This design was run with a modified .lib file in place of the original IHP SG13G2 PDK's. Gate delays, capacitances and power were changed (see the excerpt below), so these are not the results of the original IHP SG13G2. The PDK's .lef, .gds and wire RC files are unchanged.

$ cat src/rtl/pipe_stall_ctrl_pkg.sv
// Shared pipeline definitions for the hazard/stall controller.
package pipe_stall_ctrl_pkg;

   typedef logic [4:0] reg_idx_t;
   typedef logic [1:0] tcyc_t;

   // Tuse value meaning "operand not read".
   localparam tcyc_t TUSE_NONE = 2'd3;

   localparam int unsigned DEF_MULT_LAT = 5;
   localparam int unsigned DEF_DIV_LAT  = 10;

   typedef enum logic [1:0] {
      MdIdle    = 2'd0,
      MdBusyMul = 2'd1,
      MdBusyDiv = 2'd2
   } md_state_e;

   // Down-counter width: holds the larger latency minus one, never below 4 bits.
   function automatic int unsigned cnt_width(input int unsigned a, input int unsigned b);
      int unsigned m;
      int unsigned w;
      m = (a > b) ? a : b;
      w = $clog2(m);
      return (w < 4) ? 4 : w;
   endfunction

   // Tuse/Tnew hazard for one source operand against the E and M producers.
   function automatic logic src_hazard(input reg_idx_t src, input tcyc_t tuse,
                                       input reg_idx_t e_wa, input tcyc_t e_tnew,
                                       input reg_idx_t m_wa, input tcyc_t m_tnew);
      return (src != '0) && (tuse != TUSE_NONE) &&
             (((src == e_wa) && (e_tnew > tuse)) || ((src == m_wa) && (m_tnew > tuse)));
   endfunction

endpackage

$ cat src/rtl/pipe_stall_ctrl_if.sv
// Decode-side hazard bus between the pipeline and the stall controller.
interface pipe_stall_ctrl_if;
   import pipe_stall_ctrl_pkg::*;

   reg_idx_t    d_rs;
   reg_idx_t    d_rt;
   tcyc_t       d_tuse_rs;
   tcyc_t       d_tuse_rt;
   logic        d_is_md;
   reg_idx_t    e_wa;
   reg_idx_t    m_wa;
   tcyc_t       e_tnew;
   tcyc_t       m_tnew;
   logic        e_md_start;
   logic        e_md_div;
   logic        stall;
   logic        flush_e;
   logic        md_busy;
   logic        md_done;
   logic [31:0] stall_cnt;

   modport master (
      output d_rs, d_rt, d_tuse_rs, d_tuse_rt, d_is_md,
      output e_wa, m_wa, e_tnew, m_tnew, e_md_start, e_md_div,
      input  stall, flush_e, md_busy, md_done, stall_cnt
   );

   modport slave (
      input  d_rs, d_rt, d_tuse_rs, d_tuse_rt, d_is_md,
      input  e_wa, m_wa, e_tnew, m_tnew, e_md_start, e_md_div,
      output stall, flush_e, md_busy, md_done, stall_cnt
   );

endinterface

$ cat src/rtl/pipe_stall_ctrl_md_busy_seq.sv
// MDU busy-window sequencer: tracks the multi-cycle mult/div latency.
module md_busy_seq
   import pipe_stall_ctrl_pkg::*;
#(
   parameter int unsigned MULT_LAT = DEF_MULT_LAT,
   parameter int unsigned DIV_LAT  = DEF_DIV_LAT
) (
   input  logic clk,
   input  logic rst,
   input  logic md_start,
   input  logic md_div,
   output logic md_busy,
   output logic md_done
);

   localparam int unsigned CntW = cnt_width(MULT_LAT, DIV_LAT);

   md_state_e       state_q, state_d;
   logic [CntW-1:0] cnt_q, cnt_d;

   // State and counter registers with synchronous reset.
   always_ff @(posedge clk) begin
      if (rst) begin
         state_q <= MdIdle;
         cnt_q   <= '0;
      end else begin
         state_q <= state_d;
         cnt_q   <= cnt_d;
      end
   end

   // Next-state, counter and busy/done decode; starts while busy are ignored.
   always_comb begin
      state_d = state_q;
      cnt_d   = cnt_q;
      md_busy = 1'b0;
      md_done = 1'b0;
      unique case (state_q)
         MdIdle: begin
            if (md_start) begin
               if (md_div) begin
                  state_d = MdBusyDiv;
                  cnt_d   = CntW'(DIV_LAT - 1);
               end else begin
                  state_d = MdBusyMul;
                  cnt_d   = CntW'(MULT_LAT - 1);
               end
            end
         end
         MdBusyMul, MdBusyDiv: begin
            md_busy = 1'b1;
            if (cnt_q == '0) begin
               md_done = 1'b1;
               state_d = MdIdle;
            end else begin
               cnt_d = cnt_q - CntW'(1);
            end
         end
         default: begin
            state_d = MdIdle;
            cnt_d   = '0;
         end
      endcase
   end

endmodule

$ cat src/rtl/pipe_stall_ctrl.sv
// Hazard and stall controller: data-hazard compare, MDU stall and stall counter.
module pipe_stall_ctrl
   import pipe_stall_ctrl_pkg::*;
#(
   parameter int unsigned MULT_LAT = DEF_MULT_LAT,
   parameter int unsigned DIV_LAT  = DEF_DIV_LAT
) (
   input logic              clk,
   input logic              rst,
   pipe_stall_ctrl_if.slave bus
);

   logic        haz_rs;
   logic        haz_rt;
   logic        haz_md;
   logic        stall;
   logic        md_busy;
   logic        md_done;
   logic [31:0] stall_cnt_q;

   md_busy_seq #(
      .MULT_LAT(MULT_LAT),
      .DIV_LAT (DIV_LAT)
   ) u_md_busy_seq (
      .clk     (clk),
      .rst     (rst),
      .md_start(bus.e_md_start),
      .md_div  (bus.e_md_div),
      .md_busy (md_busy),
      .md_done (md_done)
   );

   // Combinational hazard detection; the start term covers the cycle before the FSM leaves idle.
   always_comb begin
      haz_rs = src_hazard(bus.d_rs, bus.d_tuse_rs, bus.e_wa, bus.e_tnew, bus.m_wa, bus.m_tnew);
      haz_rt = src_hazard(bus.d_rt, bus.d_tuse_rt, bus.e_wa, bus.e_tnew, bus.m_wa, bus.m_tnew);
      haz_md = bus.d_is_md && (md_busy || bus.e_md_start);
      stall  = haz_rs | haz_rt | haz_md;
   end

   // Free-running count of stalled edges, wrapping at 2^32.
   always_ff @(posedge clk) begin
      if (rst) begin
         stall_cnt_q <= '0;
      end else if (stall) begin
         stall_cnt_q <= stall_cnt_q + 32'd1;
      end
   end

   assign bus.stall     = stall;
   assign bus.flush_e   = stall;
   assign bus.md_busy   = md_busy;
   assign bus.md_done   = md_done;
   assign bus.stall_cnt = stall_cnt_q;

endmodule

$ cat src/flat_wrapper.sv
// flat-port wrapper written by rule: the top's interface ports become plain ports
module pipe_stall_ctrl_flat import pipe_stall_ctrl_pkg::*;
#(
   parameter int unsigned MULT_LAT = DEF_MULT_LAT,
   parameter int unsigned DIV_LAT  = DEF_DIV_LAT
)
  (clk, rst, bus_d_rs, bus_d_rt, bus_d_tuse_rs, bus_d_tuse_rt, bus_d_is_md, bus_e_wa, bus_m_wa, bus_e_tnew, bus_m_tnew, bus_e_md_start, bus_e_md_div, bus_stall, bus_flush_e, bus_md_busy, bus_md_done, bus_stall_cnt);
  pipe_stall_ctrl_if bus_i ();
  input logic clk;
  input logic rst;
  input wire logic [$bits(bus_i.d_rs)-1:0] bus_d_rs;
  input wire logic [$bits(bus_i.d_rt)-1:0] bus_d_rt;
  input wire logic [$bits(bus_i.d_tuse_rs)-1:0] bus_d_tuse_rs;
  input wire logic [$bits(bus_i.d_tuse_rt)-1:0] bus_d_tuse_rt;
  input wire logic [$bits(bus_i.d_is_md)-1:0] bus_d_is_md;
  input wire logic [$bits(bus_i.e_wa)-1:0] bus_e_wa;
  input wire logic [$bits(bus_i.m_wa)-1:0] bus_m_wa;
  input wire logic [$bits(bus_i.e_tnew)-1:0] bus_e_tnew;
  input wire logic [$bits(bus_i.m_tnew)-1:0] bus_m_tnew;
  input wire logic [$bits(bus_i.e_md_start)-1:0] bus_e_md_start;
  input wire logic [$bits(bus_i.e_md_div)-1:0] bus_e_md_div;
  output wire logic [$bits(bus_i.stall)-1:0] bus_stall;
  output wire logic [$bits(bus_i.flush_e)-1:0] bus_flush_e;
  output wire logic [$bits(bus_i.md_busy)-1:0] bus_md_busy;
  output wire logic [$bits(bus_i.md_done)-1:0] bus_md_done;
  output wire logic [$bits(bus_i.stall_cnt)-1:0] bus_stall_cnt;
  assign bus_i.d_rs = bus_d_rs;
  assign bus_i.d_rt = bus_d_rt;
  assign bus_i.d_tuse_rs = bus_d_tuse_rs;
  assign bus_i.d_tuse_rt = bus_d_tuse_rt;
  assign bus_i.d_is_md = bus_d_is_md;
  assign bus_i.e_wa = bus_e_wa;
  assign bus_i.m_wa = bus_m_wa;
  assign bus_i.e_tnew = bus_e_tnew;
  assign bus_i.m_tnew = bus_m_tnew;
  assign bus_i.e_md_start = bus_e_md_start;
  assign bus_i.e_md_div = bus_e_md_div;
  assign bus_stall = bus_i.stall;
  assign bus_flush_e = bus_i.flush_e;
  assign bus_md_busy = bus_i.md_busy;
  assign bus_md_done = bus_i.md_done;
  assign bus_stall_cnt = bus_i.stall_cnt;
  pipe_stall_ctrl #(.MULT_LAT(MULT_LAT), .DIV_LAT(DIV_LAT)) u_core (.clk(clk), .rst(rst), .bus(bus_i));
endmodule
$ cat config.mk
export PLATFORM = ihp-sg13g2
export DESIGN_NAME = pipe_stall_ctrl_flat
export DESIGN_NICKNAME = d
export VERILOG_FILES = /design/src/rtl/pipe_stall_ctrl_pkg.sv /design/src/rtl/pipe_stall_ctrl_if.sv /design/src/rtl/pipe_stall_ctrl_md_busy_seq.sv /design/src/rtl/pipe_stall_ctrl.sv /design/src/flat_wrapper.sv
export SDC_FILE = /design/constraint.sdc
export NUM_CORES = 1
export LEC_CHECK = 0
export BUFFER_PORTS_ARGS = -buffer_cell sg13g2_buf_4
export CAP_MARGIN = 0
export CORE_UTILIZATION = 55
export DETAILED_ROUTE_END_ITERATION = 8
export GPL_TIMING_DRIVEN = 0
export LIB_FILES = /design/modified/sg13g2_stdcell_typ_1p20V_25C.lib
export PLACE_DENSITY_LB_ADDON = 0.08
export SLEW_MARGIN = 20
export SYNTH_ARGS = -nofsm -noshare
export SYNTH_HDL_FRONTEND = slang
export SYNTH_HIERARCHICAL = 1
export SYNTH_SLANG_ARGS = --single-unit
$ cat constraint.sdc
create_clock -name clk -period 1.8 [get_ports clk]
set_clock_uncertainty 0.15 [all_clocks]
set_input_delay 0.27 -clock clk [delete_from_list [all_inputs] [get_ports clk]]
set_output_delay 0.27 -clock clk [all_outputs]
set_load 0.05 [all_outputs]
$ cat ihp-sg13g2_excerpts/config.mk
# From ihp-sg13g2/config.mk (excerpt)
# The design's config.mk overrides what is set with ?=.
export DONT_USE_CELLS += \
sg13g2_lgcp_1 \
sg13g2_sighold \
sg13g2_slgcp_1 \
sg13g2_dfrbp_2
export IO_PLACER_V ?= Metal2
export IO_PLACER_H ?= Metal3
export CORE_MARGIN ?= 17.5
export PLACE_DENSITY ?= 0.65
export MIN_ROUTING_LAYER    ?= Metal2
export MAX_ROUTING_LAYER    ?= Metal5
$ cat ihp-sg13g2_excerpts/tech.lef
# From ihp-sg13g2/lef/sg13g2_tech.lef (excerpt)
LAYER Metal1
  TYPE ROUTING ;
  DIRECTION HORIZONTAL ;
  PITCH 0.42 ;
  WIDTH 0.16 ;
END Metal1
LAYER Metal2
  TYPE ROUTING ;
  DIRECTION VERTICAL ;
  PITCH 0.48 ;
  WIDTH 0.20 ;
END Metal2
LAYER Metal3
  TYPE ROUTING ;
  DIRECTION HORIZONTAL ;
  PITCH 0.42 ;
  WIDTH 0.20 ;
END Metal3
LAYER Metal4
  TYPE ROUTING ;
  DIRECTION VERTICAL ;
  PITCH 0.48 ;
  WIDTH 0.20 ;
END Metal4
LAYER Metal5
  TYPE ROUTING ;
  DIRECTION HORIZONTAL ;
  PITCH 0.42 ;
  WIDTH 0.20 ;
END Metal5
# From ihp-sg13g2/lef/sg13g2_stdcell.lef (excerpt)
SITE CoreSite
  CLASS CORE ;
  SIZE 0.48 BY 3.78 ;
END CoreSite
$ cat ihp-sg13g2_excerpts/setRC.tcl
# From ihp-sg13g2/setRC.tcl (excerpt)
# kohm/um and pF/um, for estimates until the routed wires are extracted.
set_layer_rc -layer Metal2 -resistance 2.53519E-03 -capacitance 1.69121E-04
set_layer_rc -layer Metal3 -resistance 1.54329E-03 -capacitance 1.82832E-04
set_layer_rc -layer Metal4 -resistance 6.31424E-04 -capacitance 1.66454E-04
set_layer_rc -layer Metal5 -resistance 6.84051E-04 -capacitance 8.57431E-05
set_wire_rc -signal -resistance 2.07259E-03 -capacitance 1.73072E-04
set_wire_rc -clock -resistance 2.48603E-03 -capacitance 1.44812E-04
$ cat ihp-sg13g2_excerpts/modified/cells.lib
/* Modified .lib (not the original IHP SG13G2 values) */
/* An excerpt, not the whole library; the values are the modified ones that the flow read. Cells:
   for some kinds of gate, the type with the most instances after synthesis of the first run. Some
   cells of the worst setup path after synthesis of the first run are included. Some of that path's
   arcs have their delay table, with only the index points near the path's slews and loads. Of an
   arc's conditions, only those that set its delay on the path are kept. The other tables are
   samples, cut to their first index points. Everything else is left out. */
/* /design/modified/sg13g2_stdcell_typ_1p20V_25C.lib (modified) */
library (sg13g2_stdcell_typ_1p20V_25C) {
  delay_model : table_lookup;
  capacitive_load_unit (1,pf);
  leakage_power_unit : "1pW";
  time_unit : "1ns";
  voltage_unit : "1V";
  nom_voltage : 1.2;
  power_lut_template (POWER_7x7ds1) {
    variable_1 : input_transition_time;
    variable_2 : total_output_net_capacitance;
  }
  lu_table_template (TIMING_DELAY_7x7ds1) {
    variable_1 : input_net_transition;
    variable_2 : total_output_net_capacitance;
  }
  power_lut_template (passive_POWER_7x1ds1) {
    variable_1 : input_transition_time;
  }
  cell (sg13g2_a21oi_1) {
    area : 9.072;
    cell_leakage_power : 207.203;
    pin (Y) {
      direction : "output";
      function : "!((A1*A2)+B1)";
      internal_power () {
        related_pin : "B1";
        rise_power (POWER_7x7ds1) {
          index_1 ("0.0186, 0.0966");
          index_2 ("0.001, 0.0234");
          values ( \
            "0.00191816, 0.00230087", \
            "0.00186732, 0.00208801" \
          );
        }
      }
    }
    pin (A1) {
      direction : "input";
      capacitance : 0.0039181;
    }
    pin (A2) {
      direction : "input";
      capacitance : 0.00396434;
    }
    pin (B1) {
      direction : "input";
      capacitance : 0.00374178;
    }
  }
  cell (sg13g2_a221oi_1) {
    area : 14.5152;
    pin (Y) {
      direction : "output";
      function : "!((A1*A2)+(B1*B2)+C1)";
      timing () {
        related_pin : "C1";
        timing_sense : negative_unate;
        timing_type : combinational;
        when : "(!A1 * !A2 * B1 * !B2)";
        cell_rise (TIMING_DELAY_7x7ds1) {
          index_1 ("0.0186, 0.0966");
          index_2 ("0.001, 0.0234, 0.039");
          values ( \
            "0.0553602, 0.207375, 0.310944", \
            "0.0812024, 0.236764, 0.340786" \
          );
        }
      }
    }
    pin (A1) {
      direction : "input";
      capacitance : 0.00385652;
    }
    pin (A2) {
      direction : "input";
      capacitance : 0.00390321;
    }
    pin (B1) {
      direction : "input";
      capacitance : 0.00380189;
    }
    pin (B2) {
      direction : "input";
      capacitance : 0.00392677;
    }
    pin (C1) {
      direction : "input";
      capacitance : 0.00371267;
    }
  }
  cell (sg13g2_and2_1) {
    area : 9.072;
    cell_leakage_power : 326.136;
    pin (X) {
      direction : "output";
      function : "(A*B)";
      timing () {
        related_pin : "A";
        timing_sense : positive_unate;
        timing_type : combinational;
        cell_rise (TIMING_DELAY_7x7ds1) {
          index_1 ("0.0186, 0.0966, 0.174");
          index_2 ("0.001, 0.0234, 0.039");
          values ( \
            "0.0411044, 0.0837508, 0.110847", \
            "0.0610621, 0.104312, 0.131361", \
            "0.0741588, 0.117921, 0.14511" \
          );
        }
      }
    }
    pin (A) {
      direction : "input";
      capacitance : 0.00310192;
    }
    pin (B) {
      direction : "input";
      capacitance : 0.00309407;
    }
  }
  cell (sg13g2_buf_1) {
    area : 7.2576;
    cell_leakage_power : 138.999;
    pin (X) {
      direction : "output";
      function : "A";
    }
    pin (A) {
      direction : "input";
      capacitance : 0.00251236;
    }
  }
  cell (sg13g2_buf_8) {
    area : 23.5872;
    pin (X) {
      direction : "output";
      function : "A";
      timing () {
        related_pin : "A";
        timing_sense : positive_unate;
        timing_type : combinational;
        cell_rise (TIMING_DELAY_7x7ds1) {
          index_1 ("0.0186, 0.0966");
          index_2 ("0.001, 0.1872");
          values ( \
            "0.0536356, 0.123563", \
            "0.0899314, 0.160987" \
          );
        }
      }
    }
    pin (A) {
      direction : "input";
      capacitance : 0.00950802;
    }
  }
  cell (sg13g2_dfrbpq_1) {
    area : 48.9888;
    cell_leakage_power : 612.619;
    pin (Q) {
      direction : "output";
      function : "IQ";
      timing () {
        related_pin : "CLK";
        timing_sense : non_unate;
        timing_type : rising_edge;
        cell_rise (TIMING_DELAY_7x7ds1) {
          index_1 ("0.0186, 0.0966");
          index_2 ("0.001, 0.0234");
          values ( \
            "0.153186, 0.217125", \
            "0.190005, 0.254508" \
          );
        }
      }
    }
    pin (CLK) {
      direction : "input";
      capacitance : 0.0034344;
      internal_power () {
        rise_power (passive_POWER_7x1ds1) {
          index_1 ("0.0186, 0.0966, 0.174");
          values ( \
            "0.0100526, 0.00970106, 0.00972508" \
          );
        }
      }
    }
    pin (D) {
      direction : "input";
      capacitance : 0.00176033;
    }
    pin (RESET_B) {
      direction : "input";
      capacitance : 0.00630746;
    }
    ff (IQ,IQN) {
      clear : "RESET_B'";
      clocked_on : "CLK";
      next_state : "D";
    }
  }
  cell (sg13g2_inv_1) {
    area : 5.4432;
    cell_leakage_power : 129.157;
    pin (Y) {
      direction : "output";
      function : "!(A)";
      timing () {
        related_pin : "A";
        timing_sense : negative_unate;
        timing_type : combinational;
        cell_fall (TIMING_DELAY_7x7ds1) {
          index_1 ("0.0186, 0.0966");
          index_2 ("0.001, 0.0234, 0.039");
          values ( \
            "0.013521, 0.0490608, 0.0724934", \
            "0.0269853, 0.080138, 0.105728" \
          );
        }
      }
    }
    pin (A) {
      direction : "input";
      capacitance : 0.00349829;
    }
  }
  cell (sg13g2_mux2_1) {
    area : 18.144;
    cell_leakage_power : 280.826;
    pin (X) {
      direction : "output";
      function : "(!S*A0)+(S*A1)";
      timing () {
        related_pin : "A0";
        timing_sense : positive_unate;
        timing_type : combinational;
        cell_rise (TIMING_DELAY_7x7ds1) {
          index_1 ("0.0186, 0.0966, 0.174");
          index_2 ("0.001, 0.0234");
          values ( \
            "0.0645429, 0.122237", \
            "0.0935559, 0.151521", \
            "0.113299, 0.171994" \
          );
        }
      }
    }
    pin (A0) {
      direction : "input";
      capacitance : 0.00255811;
    }
    pin (A1) {
      direction : "input";
      capacitance : 0.00265384;
    }
    pin (S) {
      direction : "input";
      capacitance : 0.00464629;
    }
  }
  cell (sg13g2_nand2_1) {
    area : 7.2576;
    cell_leakage_power : 93.4324;
    pin (Y) {
      direction : "output";
      function : "!(A*B)";
      timing () {
        related_pin : "B";
        timing_sense : negative_unate;
        timing_type : combinational;
        cell_fall (TIMING_DELAY_7x7ds1) {
          index_1 ("0.0966, 0.174, 0.3294");
          index_2 ("0.0234, 0.039, 0.0648");
          values ( \
            "0.168361, 0.234119, 0.341748", \
            "0.200286, 0.269282, 0.378388", \
            "0.252538, 0.330168, 0.446954" \
          );
        }
      }
    }
    pin (A) {
      direction : "input";
      capacitance : 0.00334768;
    }
    pin (B) {
      direction : "input";
      capacitance : 0.00345462;
    }
  }
  cell (sg13g2_nor2_1) {
    area : 7.2576;
    cell_leakage_power : 103.654;
    pin (Y) {
      direction : "output";
      function : "!(A+B)";
      timing () {
        related_pin : "A";
        timing_sense : negative_unate;
        timing_type : combinational;
        cell_rise (TIMING_DELAY_7x7ds1) {
          index_1 ("0.0186, 0.0966");
          index_2 ("0.001, 0.0234, 0.039");
          values ( \
            "0.0469816, 0.193667, 0.29422", \
            "0.0734839, 0.228525, 0.329416" \
          );
        }
      }
    }
    pin (A) {
      direction : "input";
      capacitance : 0.00297987;
    }
    pin (B) {
      direction : "input";
      capacitance : 0.00286068;
    }
  }
  cell (sg13g2_o21ai_1) {
    area : 9.072;
    cell_leakage_power : 188.694;
    pin (Y) {
      direction : "output";
      function : "!((A1+A2)*B1)";
      timing () {
        related_pin : "A1";
        timing_sense : negative_unate;
        timing_type : combinational;
        cell_rise (TIMING_DELAY_7x7ds1) {
          index_1 ("0.174, 0.3294");
          index_2 ("0.001, 0.0234");
          values ( \
            "0.0876907, 0.218499", \
            "0.107939, 0.257581" \
          );
        }
      }
    }
    pin (A1) {
      direction : "input";
      capacitance : 0.00343898;
    }
    pin (A2) {
      direction : "input";
      capacitance : 0.00340741;
    }
    pin (B1) {
      direction : "input";
      capacitance : 0.00327382;
    }
  }
  cell (sg13g2_or3_1) {
    area : 12.7008;
    cell_leakage_power : 159.719;
    pin (X) {
      direction : "output";
      function : "(A+B+C)";
      timing () {
        related_pin : "A";
        timing_sense : positive_unate;
        timing_type : combinational;
        cell_rise (TIMING_DELAY_7x7ds1) {
          index_1 ("0.0186, 0.0966, 0.174");
          index_2 ("0.001, 0.0234");
          values ( \
            "0.0497084, 0.101792", \
            "0.0811903, 0.133577", \
            "0.102594, 0.155822" \
          );
        }
      }
    }
    pin (A) {
      direction : "input";
      capacitance : 0.00236075;
    }
    pin (B) {
      direction : "input";
      capacitance : 0.00230014;
    }
    pin (C) {
      direction : "input";
      capacitance : 0.0021868;
    }
  }
  cell (sg13g2_tiehi) {
    area : 7.2576;
    cell_leakage_power : 98.7124;
    pin (L_HI) {
      direction : "output";
      function : "1";
    }
  }
  cell (sg13g2_xnor2_1) {
    area : 14.5152;
    cell_leakage_power : 257.092;
    pin (Y) {
      direction : "output";
      function : "!(A^B)";
      internal_power () {
        related_pin : "B";
        rise_power (POWER_7x7ds1) {
          index_1 ("0.0186, 0.0966");
          index_2 ("0.001, 0.0234, 0.039");
          values ( \
            "0.00715919, 0.00712944, 0.00696702", \
            "0.00685572, 0.00699761, 0.00696313" \
          );
        }
      }
    }
    pin (A) {
      direction : "input";
      capacitance : 0.00545314;
    }
    pin (B) {
      direction : "input";
      capacitance : 0.00493566;
    }
  }
  cell (sg13g2_xor2_1) {
    area : 14.5152;
    pin (X) {
      direction : "output";
      function : "(A^B)";
      timing () {
        related_pin : "A";
        timing_sense : non_unate;
        timing_type : combinational;
        cell_fall (TIMING_DELAY_7x7ds1) {
          index_1 ("0.0186, 0.0966");
          index_2 ("0.0648, 0.108");
          values ( \
            "0.219046, 0.344433", \
            "0.246013, 0.371341" \
          );
        }
      }
    }
    pin (A) {
      direction : "input";
      capacitance : 0.00557291;
    }
    pin (B) {
      direction : "input";
      capacitance : 0.00498154;
    }
  }
}
# results with the modified .lib
# Cells and area after synthesis of the first run, for the excerpt's cell types
[synth_cells_by_type]
columns = ["lib_cell", "count", "total_area_um2"]
rows = [
  ["dfrbpq_1", 38, 1861.6],
  ["a21oi_1", 33, 299.4],
  ["o21ai_1", 28, 254.0],
  ["inv_1", 24, 130.6],
  ["xnor2_1", 19, 275.8],
  ["nor2_1", 18, 130.6],
  ["or3_1", 16, 203.2],
  ["nand2_1", 15, 108.9],
  ["mux2_1", 9, 163.3],
  ["buf_1", 7, 50.8],
  ["xor2_1", 4, 58.1],
  ["and2_1", 4, 36.3],
  ["buf_8", 2, 47.2],
  ["tiehi", 2, 14.5],
  ["a221oi_1", 1, 14.5],
  ["other types (17)", 79, 838.1],
  ["all cells", 299, 4486.9],
]

# Cell delays on the worst setup path before layout of the first run
# Ideal clock, no wire load.
[synth_path_start]
path_kind = "register to output"
launch_clk_at_ns = 0.0000
[synth_arcs]
columns = ["lib_cell", "pins", "edges", "input_transition_ns", "load_cap_pF", "arc_delay_ns"]
rows = [
  ["dfrbpq_1", "CLK to Q", "rise to rise", 0.0000, 0.0097, 0.1691],
  ["buf_8", "A to X", "rise to rise", 0.0494, 0.0369, 0.0815],
  ["xor2_1", "A to X", "rise to fall", 0.0317, 0.0707, 0.2407],
  ["o21ai_1", "A1 to Y", "fall to rise", 0.2896, 0.0036, 0.1193],
  ["inv_1", "A to Y", "rise to fall", 0.0781, 0.0036, 0.0295],
  ["a221oi_1", "C1 to Y", "fall to rise", 0.0198, 0.0113, 0.1258],
  ["nand2_1", "B to Y", "rise to fall", 0.1901, 0.0620, 0.3737],
  ["buf_1", "A to X", "fall to fall", 0.3639, 0.0500, 0.2485],
]
[synth_path_end]
arrival_ns = 1.3882
required_time_ns = 1.3800
setup_slack_ns = -0.0082

# results with the modified .lib
==> results by group, run 1 <==
Yosys
  – Yosys top cell area share: about two fifths
  – Cell variety after synth: 32
  – Post-synthesis cell count: 299
  – Synthesized cell area: 0.004487 sq mm
  – Synth Flop Type: dfrbpq_1
  – Part of the Yosys area used for sequential elements: 41.49%
  – Commonest cells in the netlist: dfrbpq_1, a21oi_1, o21ai_1
  – #FFs+latches synth: 38
  – Dominant cell type by area after synthesis: dfrbpq_1
  – Ys Warns: 5
  – Most frequent cell after synthesis: dfrbpq_1
  – Syn Area/Cell: between 15 and 20 sq um
  – Top cells by area in the synthesized netlist: dfrbpq_1, a21oi_1, xnor2_1, o21ai_1, or3_1

Final layout
  – Layout Nets: around 470
  – Post-route cell area: ~0.006 sq mm
  – Number of diodes: 0
  – Layout area overhead: 35.79%
  – Share of cells above drive strength 1: approximately a quarter
  – Fill cell count: between 300 and 400

Power and ir drop
  – Gate power share: around 15%
  – Clock power share: between 20% and 30%
  – Psw: approximately 0.37 mW
  – Worst VDD drop: 2.764 mV
  – Leak: between 200 and 250 nW
  – Switch share: between 20% and 30%
  – Int Power: about 1.3 mW
  – Design Power: 1.709 mW
  – Seq pwr share: between 60% and 70%
  – Power per standard cell area: approximately 280 mW/mm^2

Placed design
  – Post-DP HPWL: a little under 8000 um
  – Number of port buffers: 68
  – Area after DPL: slightly below 0.006 sq mm
  – Placer's final routability congestion estimate: slightly below 0.5

Die
  – Number of top-level pins: 69
  – FP Rows: 23
  – Die Wd: between 100 and 150 um
  – Die area: about 0.016 sq mm
  – Tap cells: 0
  – Initial Utilization: between 50 and 60%
  – Die height: roughly 130 um
  – Placeable Area: 0.007804 sq mm

Worst setup path
  – CP max stage delay: 0.24 ns
  – Worst Setup End Kind: flop
  – CP max FO: 8
  – Top Family by Delay on Critical Path: simple AND/OR/NAND/NOR gates
  – Crit path DAT: about 1.7 ns
  – CP Cell Sequence: buf_4 > nand2b_1 > nand4_1 > nor4_1 > o21ai_1 > a21o_1 > buf_1 > buf_1 > buf_2 > nor3_1 > mux2_1
  – CP Class: in2reg
  – Critical Path RT: 1.76 ns
  – CP dominant cell by count: buf_1
  – Startpoint Class: primary input
  – CP bufs+invs: 4
  – Slowest cell on the critical path: nor4_1

STA
  – Hold Vio Cnt, Final: 0
  – Max Fclk: a little under 600 MHz
  – Final setup fails: 0
  – Final Cycle Share: around 95%
  – Slew margin rel.: between 90 and 100%
  – Least-Margin Pin Slew: ~0.24 ns
  – Minimum clock period: 1.702 ns
  – Hold WS: between 0.03 and 0.04 ns
  – Max-slew violations: 0
  – Pins over their fanout limit: 0
  – Setup TNS: 0 ns

Route
  – Detail Route Antenna Nets: 0
  – DRC errors left: 0
  – Starting DRT DRC Count: around 180
  – Routed WL per cell: 22.33 um
  – Via-per-instance ratio: 5.720
  – WL final: roughly 10000 um
  – First-pass DRT Iterations: 4
  – Vias: 2494

Global routing
  – Total GRT Usage: about 8.6%
  – Total gr overflow: 0
  – Largest net degree at the start of global routing: 9
  – First-pass GRT wire length: 15230 um
  – Vias in the first global route: roughly 2400
  – Antenna violations before repair: 0

Clock tree
  – TritonCTS Sinks: 38
  – Clk slew on worst S/H paths: 0.04 ns
  – TritonCTS clock tree: done
  – Deepest clock path buffer count: 2
  – Num CTS Buffers: 9
  – Clock H-tree levels: 3
  – Clock root cell: buf_4
  – Clk Latency, worst-skew pair: 0.22 ns

Status
  – Status: finished clean

Job
  – Number of max-cap violations: 0

Min path
  – Min-Delay Path Class: in2reg
[cells in the final DEF (no fill, tap or decap), types with 5 or more instances in the layout]
cell and instances:
nand2b_1 6, nor4_1 6, mux2_1 9, tiehi 38
nand3_1 9, inv_1 26, or3_1 16, buf_1 22
o21ai_1 28, nor2b_1 13, nand2_1 14, nor2_1 18
nand4_1 10, buf_2 5, xnor2_1 19, a21oi_1 33
buf_4 82, dfrbpq_1 35, nor3_1 12
[per-stage QoR]
stage,utilization [%],worst slack [ns],instances
3_5_place_dp,74.75,-0.3857,416
3_3_place_gp,73.54,-0.04674,403
2_1_floorplan,-,0.07126,335
4_1_cts,76.96,0.01076,430
6_report,78.07,0.09757,436
5_1_grt,78.07,-0.01134,436
[flip-flops by register name (all words and copies together) (netlist names)]
| name | count |
|---|---|
| u_core/bus.stall_cnt | 32 |
| u_core/u_md_busy_seq/cnt_q | 4 |
| u_core/u_md_busy_seq/state_q | 2 |
[power groups by stage]
stage               combinational, mW  sequential [mW]  clock (mW)
floorplan                       0.137             1.09           0
global placement                0.228             1.08           0
detailed placement              0.240             1.08           0
CTS                             0.244             1.07       0.396
global route                    0.273             1.07       0.429
finish                          0.251             1.07       0.389
[final timing paths]
check / from / cells after the start / end / slack, ns
max: bus_m_tnew[1] / 11 / u_core/bus.stall_cnt[17]$_SDFFE_PP0P_ / 0.1
min: rst / 2 / u_core/u_md_busy_seq/cnt_q[0]$_SDFFE_PP0P_ / 0.04
max reg2reg: u_core/bus.stall_cnt[2]$_SDFFE_PP0P_ / 7 / u_core/bus.stall_cnt[31]$_SDFFE_PP0P_ / 0.12
min reg2reg: u_core/u_md_busy_seq/cnt_q[0]$_SDFFE_PP0P_ / 2 / u_core/u_md_busy_seq/cnt_q[0]$_SDFFE_PP0P_ / 0.15
[routing by layer]
layer	up-vias	wire length, um	GRT usage, %	share of wire [%]
Metal5	-	0	0	0
Metal4	0	203	0	2.1
Metal3	57	4013	12.27	41
Metal2	1124	5519	23.50	57
Metal1	1313	-	-	-
[final cells by class]
class                      instances  area [sq um]  share of cell area (%)
multi-input combinational        223          2366                   38.83
sequential                        38          1867                   30.64
timing repair buffer              91          1194                   19.60
tie                               38         275.8                   4.527
clock buffer                       9         130.6                   2.144
inverter                          24         130.6                   2.144
buffer                            11         117.9                   1.936
clock inverter                     2         10.89                  0.1787
[cells by family after synthesis]
family | count (synthesis) | synth area share [%]
xor+xnor | 23 | 7.441
simple gates | 124 | 27.50
compound gates | 67 | 13.91
flops | 38 | 41.49
other cells | 2 | 0.3235
buf+inv | 36 | 5.702
mux | 9 | 3.639
[timing repair]
action	in CTS	in global routing
setup buffers	3	7
hold buffers	0	0
hold endpoints to repair	0	0
gates resized for setup	5	11
pin swaps	1	5
setup endpoints to repair	30	22
[worst register-to-register path, delay by kind of cell, from the launching register on]
family | cells | stage delay, ns
mux | 1 | 0.15
simple gates | 6 | 1.03
flops | 1 | 0.25
Note: power is estimated with default switching activity, not from simulation.
==> run 2, diff against run 1 <==
CELL_PAD_IN_SITES_DETAIL_PLACEMENT = 1   (was unset)
CELL_PAD_IN_SITES_GLOBAL_PLACEMENT = 1   (was unset)
CORE_UTILIZATION = 42   (was 55)
# results with the modified .lib
==> run 2 against run 1 <==
Register-to-register slack about the same. Worst hold slack improved by 0.0054 ns. Count of clock-buffer cells in the layout unchanged. Final cell count unchanged. Sequential share of layout area decreased by 0.33 points. Sequential cell count unchanged. Cell area increased by 1.1%. Sequential power about the same. Largest cell class unchanged. Largest power group unchanged.
==> results by group, run 2 (synthesis results as in run 1) <==
Clock tree
  – Clk Latency, worst-skew pair: between 0.2 and 0.25 ns
  – Deepest clock path buffer count: 2
  – TritonCTS Sinks: 38
  – Num CTS Buffers: 9
  – Clock root cell: buf_4
  – TritonCTS clock tree: done
  – Clock H-tree levels: 3
  – Clk slew on worst S/H paths: 0.04 ns

Route
  – Vias: 2441
  – Starting DRT DRC Count: between 100 and 150
  – First-pass DRT Iterations: 4
  – Metal3 WL: 4381 um
  – Metal2 wire length: 6334 um
  – DRC errors left: 0
  – Detail Route Antenna Nets: 0
  – Metal4 WL post-DR: 36 um
  – WL final: 10750 um
  – Via-per-instance ratio: 5.599
  – Routed WL per cell: 24.66 um

Min path
  – Min-Delay Path Class: in2reg
  – Hold Path Depth: 2
  – Hold Crit Start: rst
  – Endpoint, Worst Hold: u_core/u_md_busy_seq/cnt_q[0]$_SDFFE_PP0P_

Die
  – Die area: around 0.019 sq mm
  – Initial Utilization: approximately 44%
  – Tap cells: 0
  – Die height: roughly 140 um
  – Placeable Area: ~0.010 sq mm
  – Die Wd: 138.4 um
  – Number of top-level pins: 69
  – FP Rows: 26

Worst setup path
  – RR Endpoint: u_core/bus.stall_cnt[27]$_SDFFE_PP0P_
  – Crit path DAT: roughly 1.7 ns
  – Critical Path RT: between 1.5 and 2 ns
  – Startpoint Class: primary input
  – Slowest cell on the critical path: nor4_2
  – CP bufs+invs: 4
  – R2R Setup Slk: approximately 0.11 ns
  – CP max FO: 8
  – Reg2Reg Depth: 8
  – Launching point of the worst reg2reg path: u_core/bus.stall_cnt[2]$_SDFFE_PP0P_
  – Top Family by Delay on Critical Path: simple AND/OR/NAND/NOR gates
  – CP max stage delay: 0.19 ns
  – CP Class: in2reg
  – CP Cell Sequence: buf_4 > xnor2_1 > nand4_1 > nor4_2 > a221oi_1 > a21o_1 > buf_1 > buf_1 > buf_1 > nor3_2 > mux2_1
  – CP dominant cell by count: buf_1
  – Worst Setup End Kind: flop

Global routing
  – Antenna violations before repair: 0
  – Total GRT Usage: 7.844%
  – Vias in the first global route: around 2600
  – Largest net degree at the start of global routing: 9
  – First-pass GRT wire length: roughly 17000 um
  – Total gr overflow: 0

STA
  – Setup ws final: 0.09582 ns
  – Final setup fails: 0
  – Slew margin rel.: about 91%
  – Final Cycle Share: between 90% and 100%
  – Max Fclk: between 500 and 600 MHz
  – Minimum clock period: 1.704 ns
  – Max-slew violations: 0
  – Least-Margin Pin Slew: approximately 0.22 ns
  – Hold Vio Cnt, Final: 0
  – Pins over their fanout limit: 0
  – Setup TNS: 0 ns

Placed design
  – Number of port buffers: 68
  – Pre-CTS setup slack: -0.4130 ns
  – Post-DP HPWL: between 8000 and 9000 um
  – Placer's final routability congestion estimate: between 0.5 and 0.6

Power and ir drop
  – Power per standard cell area: between 200 and 300 mW/mm^2
  – Worst VDD drop: roughly 3.5 mV
  – Leak: around 370 nW

Final layout
  – Layout area overhead: 37.28%
  – Layout Nets: about 470
  – Most frequent cells in the layout: buf_4, tiehi, dfrbpq_1
  – Max reg flops: 32
  – Number of diodes: 0
  – Commonest non-fill, non-tap cell in the layout: buf_4
  – Share of cells above drive strength 1: between 20% and 30%

Job
  – Number of max-cap violations: 0

Status
  – Status: finished clean
## run 2: cell types whose count changed in the layout (fill, tap and decap cells not counted)
cell	change
buf_1	+2
buf_16	+2
buf_4	-3
buf_8	-1
nor3_1	-1
nor3_2	+1
nor4_1	-2
nor4_2	+2
## run 2: area by class of cell
type | instances | area, sq um
multi-input combinational | 223 | 2395
clock buffer | 9 | 130.6
buffer | 10 | 79.83
tie | 38 | 275.8
clock inverter | 2 | 10.89
fill | 703 | 3935
sequential | 38 | 1867
timing repair buffer | 92 | 1270
inverter | 24 | 130.6
## run 2: metal layers
| metal | up-vias | share of wire [%] | global-route usage [%] |
|---|---|---|---|
| Metal3 | 12 | 41 | 11.06 |
| Metal2 | 1113 | 59 | 21.68 |
| Metal1 | 1316 | - | - |
| Metal5 | - | 0 | 0 |
| Metal4 | 0 | 0.33 | 0 |
## run 2: worst max path at each step
stage	startpoint	end	depth (start not counted)
after floorplan	u_core/bus.stall_cnt[3]$_SDFFE_PP0P_	u_core/bus.stall_cnt[27]$_SDFFE_PP0P_	7
after global placement	bus_d_rs[4]	u_core/bus.stall_cnt[30]$_SDFFE_PP0P_	10
after detailed placement	bus_d_rs[4]	u_core/bus.stall_cnt[15]$_SDFFE_PP0P_	12
after CTS	u_core/u_md_busy_seq/state_q[0]$_SDFFE_PP0P_	bus_stall	10
after global routing	u_core/bus.stall_cnt[2]$_SDFFE_PP0P_	u_core/bus.stall_cnt[26]$_SDFFE_PP0P_	9
final	bus_d_rs[0]	u_core/bus.stall_cnt[17]$_SDFFE_PP0P_	11
## run 2: through the flow
step | instances | hold WS (ns) | utilization, % | instance area [sq um] | power (mW)
2_1_floorplan | 335 | 0.1274 | - | 4752 | 1.227
3_3_place_gp | 403 | 0.1443 | 56.85 | 5739 | 1.316
3_5_place_dp | 416 | 0.1462 | 57.78 | 5833 | 1.328
4_1_cts | 432 | 0.03748 | 59.72 | 6029 | 1.717
5_1_grt | 436 | 0.02427 | 61.02 | 6160 | 1.795
6_report | 436 | 0.04437 | 61.02 | 6160 | 1.722
## run 2: timing repair
action / in CTS / in global routing
cloned: 0 / 0
endpoints found under the setup margin: 30 / 23
hold buffers: 0 / 0
pin swaps: 2 / 8
hold endpoints to repair: 0 / 0
setup buffers: 5 / 6
resized for setup: 7 / 17
## run 2: where the power goes
part | total, mW | internal, mW | switching [mW]
Clock | 0.388 | 0.170 | 0.217
Sequential | 1.07 | 1.06 | 0.0147
Combinational | 0.261 | 0.116 | 0.144
Total | 1.72 | 1.35 | 0.376
==> run 3, diff against run 2 <==
RECOVER_POWER = 25   (was unset)
# results with the modified .lib
==> run 3 against run 2 <==
Combinational power about the same. Maximum frequency down 0.19%. Critical path depth unchanged. Via count up 0.94%. Die area unchanged. Register-to-register slack about the same. Setup slack worse by 0.0032 ns. Highest routed layer unchanged.
==> results by group, run 3 (synthesis results as in run 1) <==
Final layout
  – Layout area overhead: 34.53%
  – Most frequent cells in the layout: buf_4, buf_1, tiehi
  – Number of diodes: 0
  – Share of cells above drive strength 1: about a fifth
  – Commonest non-fill, non-tap cell in the layout: buf_4
  – Layout Nets: between 400 and 500
  – Max reg flops: 32

Clock tree
  – Deepest clock path buffer count: 2
  – Clock H-tree levels: 3
  – Num CTS Buffers: 9
  – Hold buffer count at CTS: 0
  – Clock root cell: buf_4
  – TritonCTS Sinks: 38
  – Clk Latency, worst-skew pair: 0.22 ns
  – Clk slew on worst S/H paths: roughly 0.04 ns
  – TritonCTS clock tree: done

Worst setup path
  – Worst Setup End Kind: flop
  – Crit path DAT: about 1.7 ns
  – Startpoint Class: primary input
  – Critical Path RT: 1.76 ns
  – Critical Path Source: bus_d_rs[0]
  – Launching point of the worst reg2reg path: u_core/bus.stall_cnt[2]$_SDFFE_PP0P_
  – Reg2Reg Depth: 7
  – R2R Setup Slk: around 0.10 ns
  – CP max FO: 8
  – RR Endpoint: u_core/bus.stall_cnt[31]$_SDFFE_PP0P_
  – Setup crit end: u_core/bus.stall_cnt[17]$_SDFFE_PP0P_
  – CP Class: in2reg

Route
  – Via-per-instance ratio: ~5.7
  – DRC errors left: 0
  – Vias: between 2000 and 2500
  – WL final: approximately 11000 um
  – Metal4 WL post-DR: approximately 70 um
  – First-pass DRT Iterations: 4
  – Metal3 WL: roughly 4400 um
  – Detail Route Antenna Nets: 0
  – Starting DRT DRC Count: roughly 140
  – Metal2 wire length: between 6000 and 7000 um
  – Routed WL per cell: roughly 25 um

Placed design
  – Number of port buffers: 68
  – Post-DP HPWL: slightly below 9000 um
  – Placer's final routability congestion estimate: about 0.52

Die
  – FP Rows: 26
  – Number of top-level pins: 69
  – Die area: 0.01914 sq mm
  – Die height: about 140 um
  – Tap cells: 0
  – Placeable Area: about 0.010 sq mm
  – Die Wd: approximately 140 um
  – Initial Utilization: approximately 44%

Power and ir drop
  – Int Power: between 1 and 1.5 mW
  – Gate power share: approximately 15%
  – Clock power share: between 20% and 30%
  – Switch share: 21.90%
  – Psw: 0.3767 mW
  – Power per standard cell area: approximately 280 mW/mm^2
  – Design Power: 1.720 mW
  – Leak: roughly 380 nW
  – Seq pwr share: between 60% and 70%
  – Worst VDD drop: roughly 3.5 mV

Global routing
  – Total GRT Usage: roughly 7.8%
  – Antenna violations before repair: 0
  – First-pass GRT wire length: between 15000 and 20000 um
  – Vias in the first global route: 2556
  – Total gr overflow: 0
  – Largest net degree at the start of global routing: 9

Status
  – Status: finished clean

STA
  – Pins over their fanout limit: 0
  – Minimum clock period: 1.707 ns
  – Least-Margin Pin Slew: approximately 0.23 ns
  – Hold Vio Cnt, Final: 0
  – Final Cycle Share: a little over nine tenths
  – Setup TNS: 0 ns
  – Slew margin rel.: roughly 91%
  – Max-slew violations: 0
  – Final setup fails: 0
  – Max Fclk: between 500 and 600 MHz

Job
  – Number of max-cap violations: 0

Min path
  – Min-Delay Path Class: in2reg
[run 3: cell count changes in the layout (fill, tap and decap cells not counted)]
cell and change:
buf_1 +17, buf_4 -17
[run 3: timing repair]
action,in CTS,in global routing
endpoints found under the setup margin,30,23
setup buffers,5,6
pin swaps,2,8
hold endpoints to repair,0,0
gates resized for setup,7,17
[run 3: area by class of cell]
cell class | instances | area [sq um]
Fill cell | 715 | 4059
Multi-Input combinational cell | 223 | 2395
Sequential cell | 38 | 1867
Timing Repair Buffer | 92 | 1147
Tie cell | 38 | 275.8
Clock buffer | 9 | 130.6
Inverter | 24 | 130.6
Buffer | 10 | 79.83
Clock inverter | 2 | 10.89
[run 3: per-stage QoR]
step	setup WS, ns	hold WS (ns)	instance area [sq um]	std cells	utilization [%]
after CTS	0.005452	0.03748	6029	432	59.72
after global placement	-0.05409	0.1443	5739	403	56.85
final	0.09262	0.04431	6037	436	59.80
after detailed placement	-0.4130	0.1462	5833	416	57.78
after floorplan	0.07126	0.1274	4752	335	-
after global routing	-0.003405	0.02427	6037	436	59.80
[run 3: power groups by stage]
stage          clock network, mW  logic, mW  registers, mW
2_1_floorplan                  0      0.137           1.09
3_3_place_gp                   0      0.231           1.08
3_5_place_dp                   0      0.245           1.08
4_1_cts                    0.397      0.250           1.07
5_1_grt                    0.435      0.283           1.07
6_report                   0.388      0.259           1.07
[run 3: worst min path at each step]
stage                                                            end                                        from  cells after the start
after floorplan           u_core/u_md_busy_seq/cnt_q[3]$_SDFFE_PP0P_  u_core/u_md_busy_seq/cnt_q[3]$_SDFFE_PP0P_                      2
after global placement    u_core/u_md_busy_seq/cnt_q[3]$_SDFFE_PP0P_  u_core/u_md_busy_seq/cnt_q[3]$_SDFFE_PP0P_                      2
after detailed placement  u_core/u_md_busy_seq/cnt_q[0]$_SDFFE_PP0P_  u_core/u_md_busy_seq/cnt_q[0]$_SDFFE_PP0P_                      2
after CTS                 u_core/u_md_busy_seq/cnt_q[0]$_SDFFE_PP0P_                                         rst                      2
after global routing      u_core/u_md_busy_seq/cnt_q[0]$_SDFFE_PP0P_                                         rst                      2
final                     u_core/u_md_busy_seq/cnt_q[0]$_SDFFE_PP0P_                                         rst                      2
[run 3: metal layers]
layer / up-vias / part of all wire (%) / global-route usage [%]
Metal2: 1125 / 59 / 21.68
Metal3: 23 / 41 / 11.06
Metal1: 1316 / - / -
Metal4: 0 / 0.65 / 0
Metal5: - / 0 / 0
[run 3: worst max-delay path, cell delays in order]
cell      delay (ns)
buf_4           0.08
xnor2_1         0.07
nand4_1         0.17
nor4_2          0.20
a221oi_1        0.14
a21o_1          0.14
buf_1           0.07
buf_1           0.09
buf_1           0.16
nor3_2          0.14
mux2_1          0.15
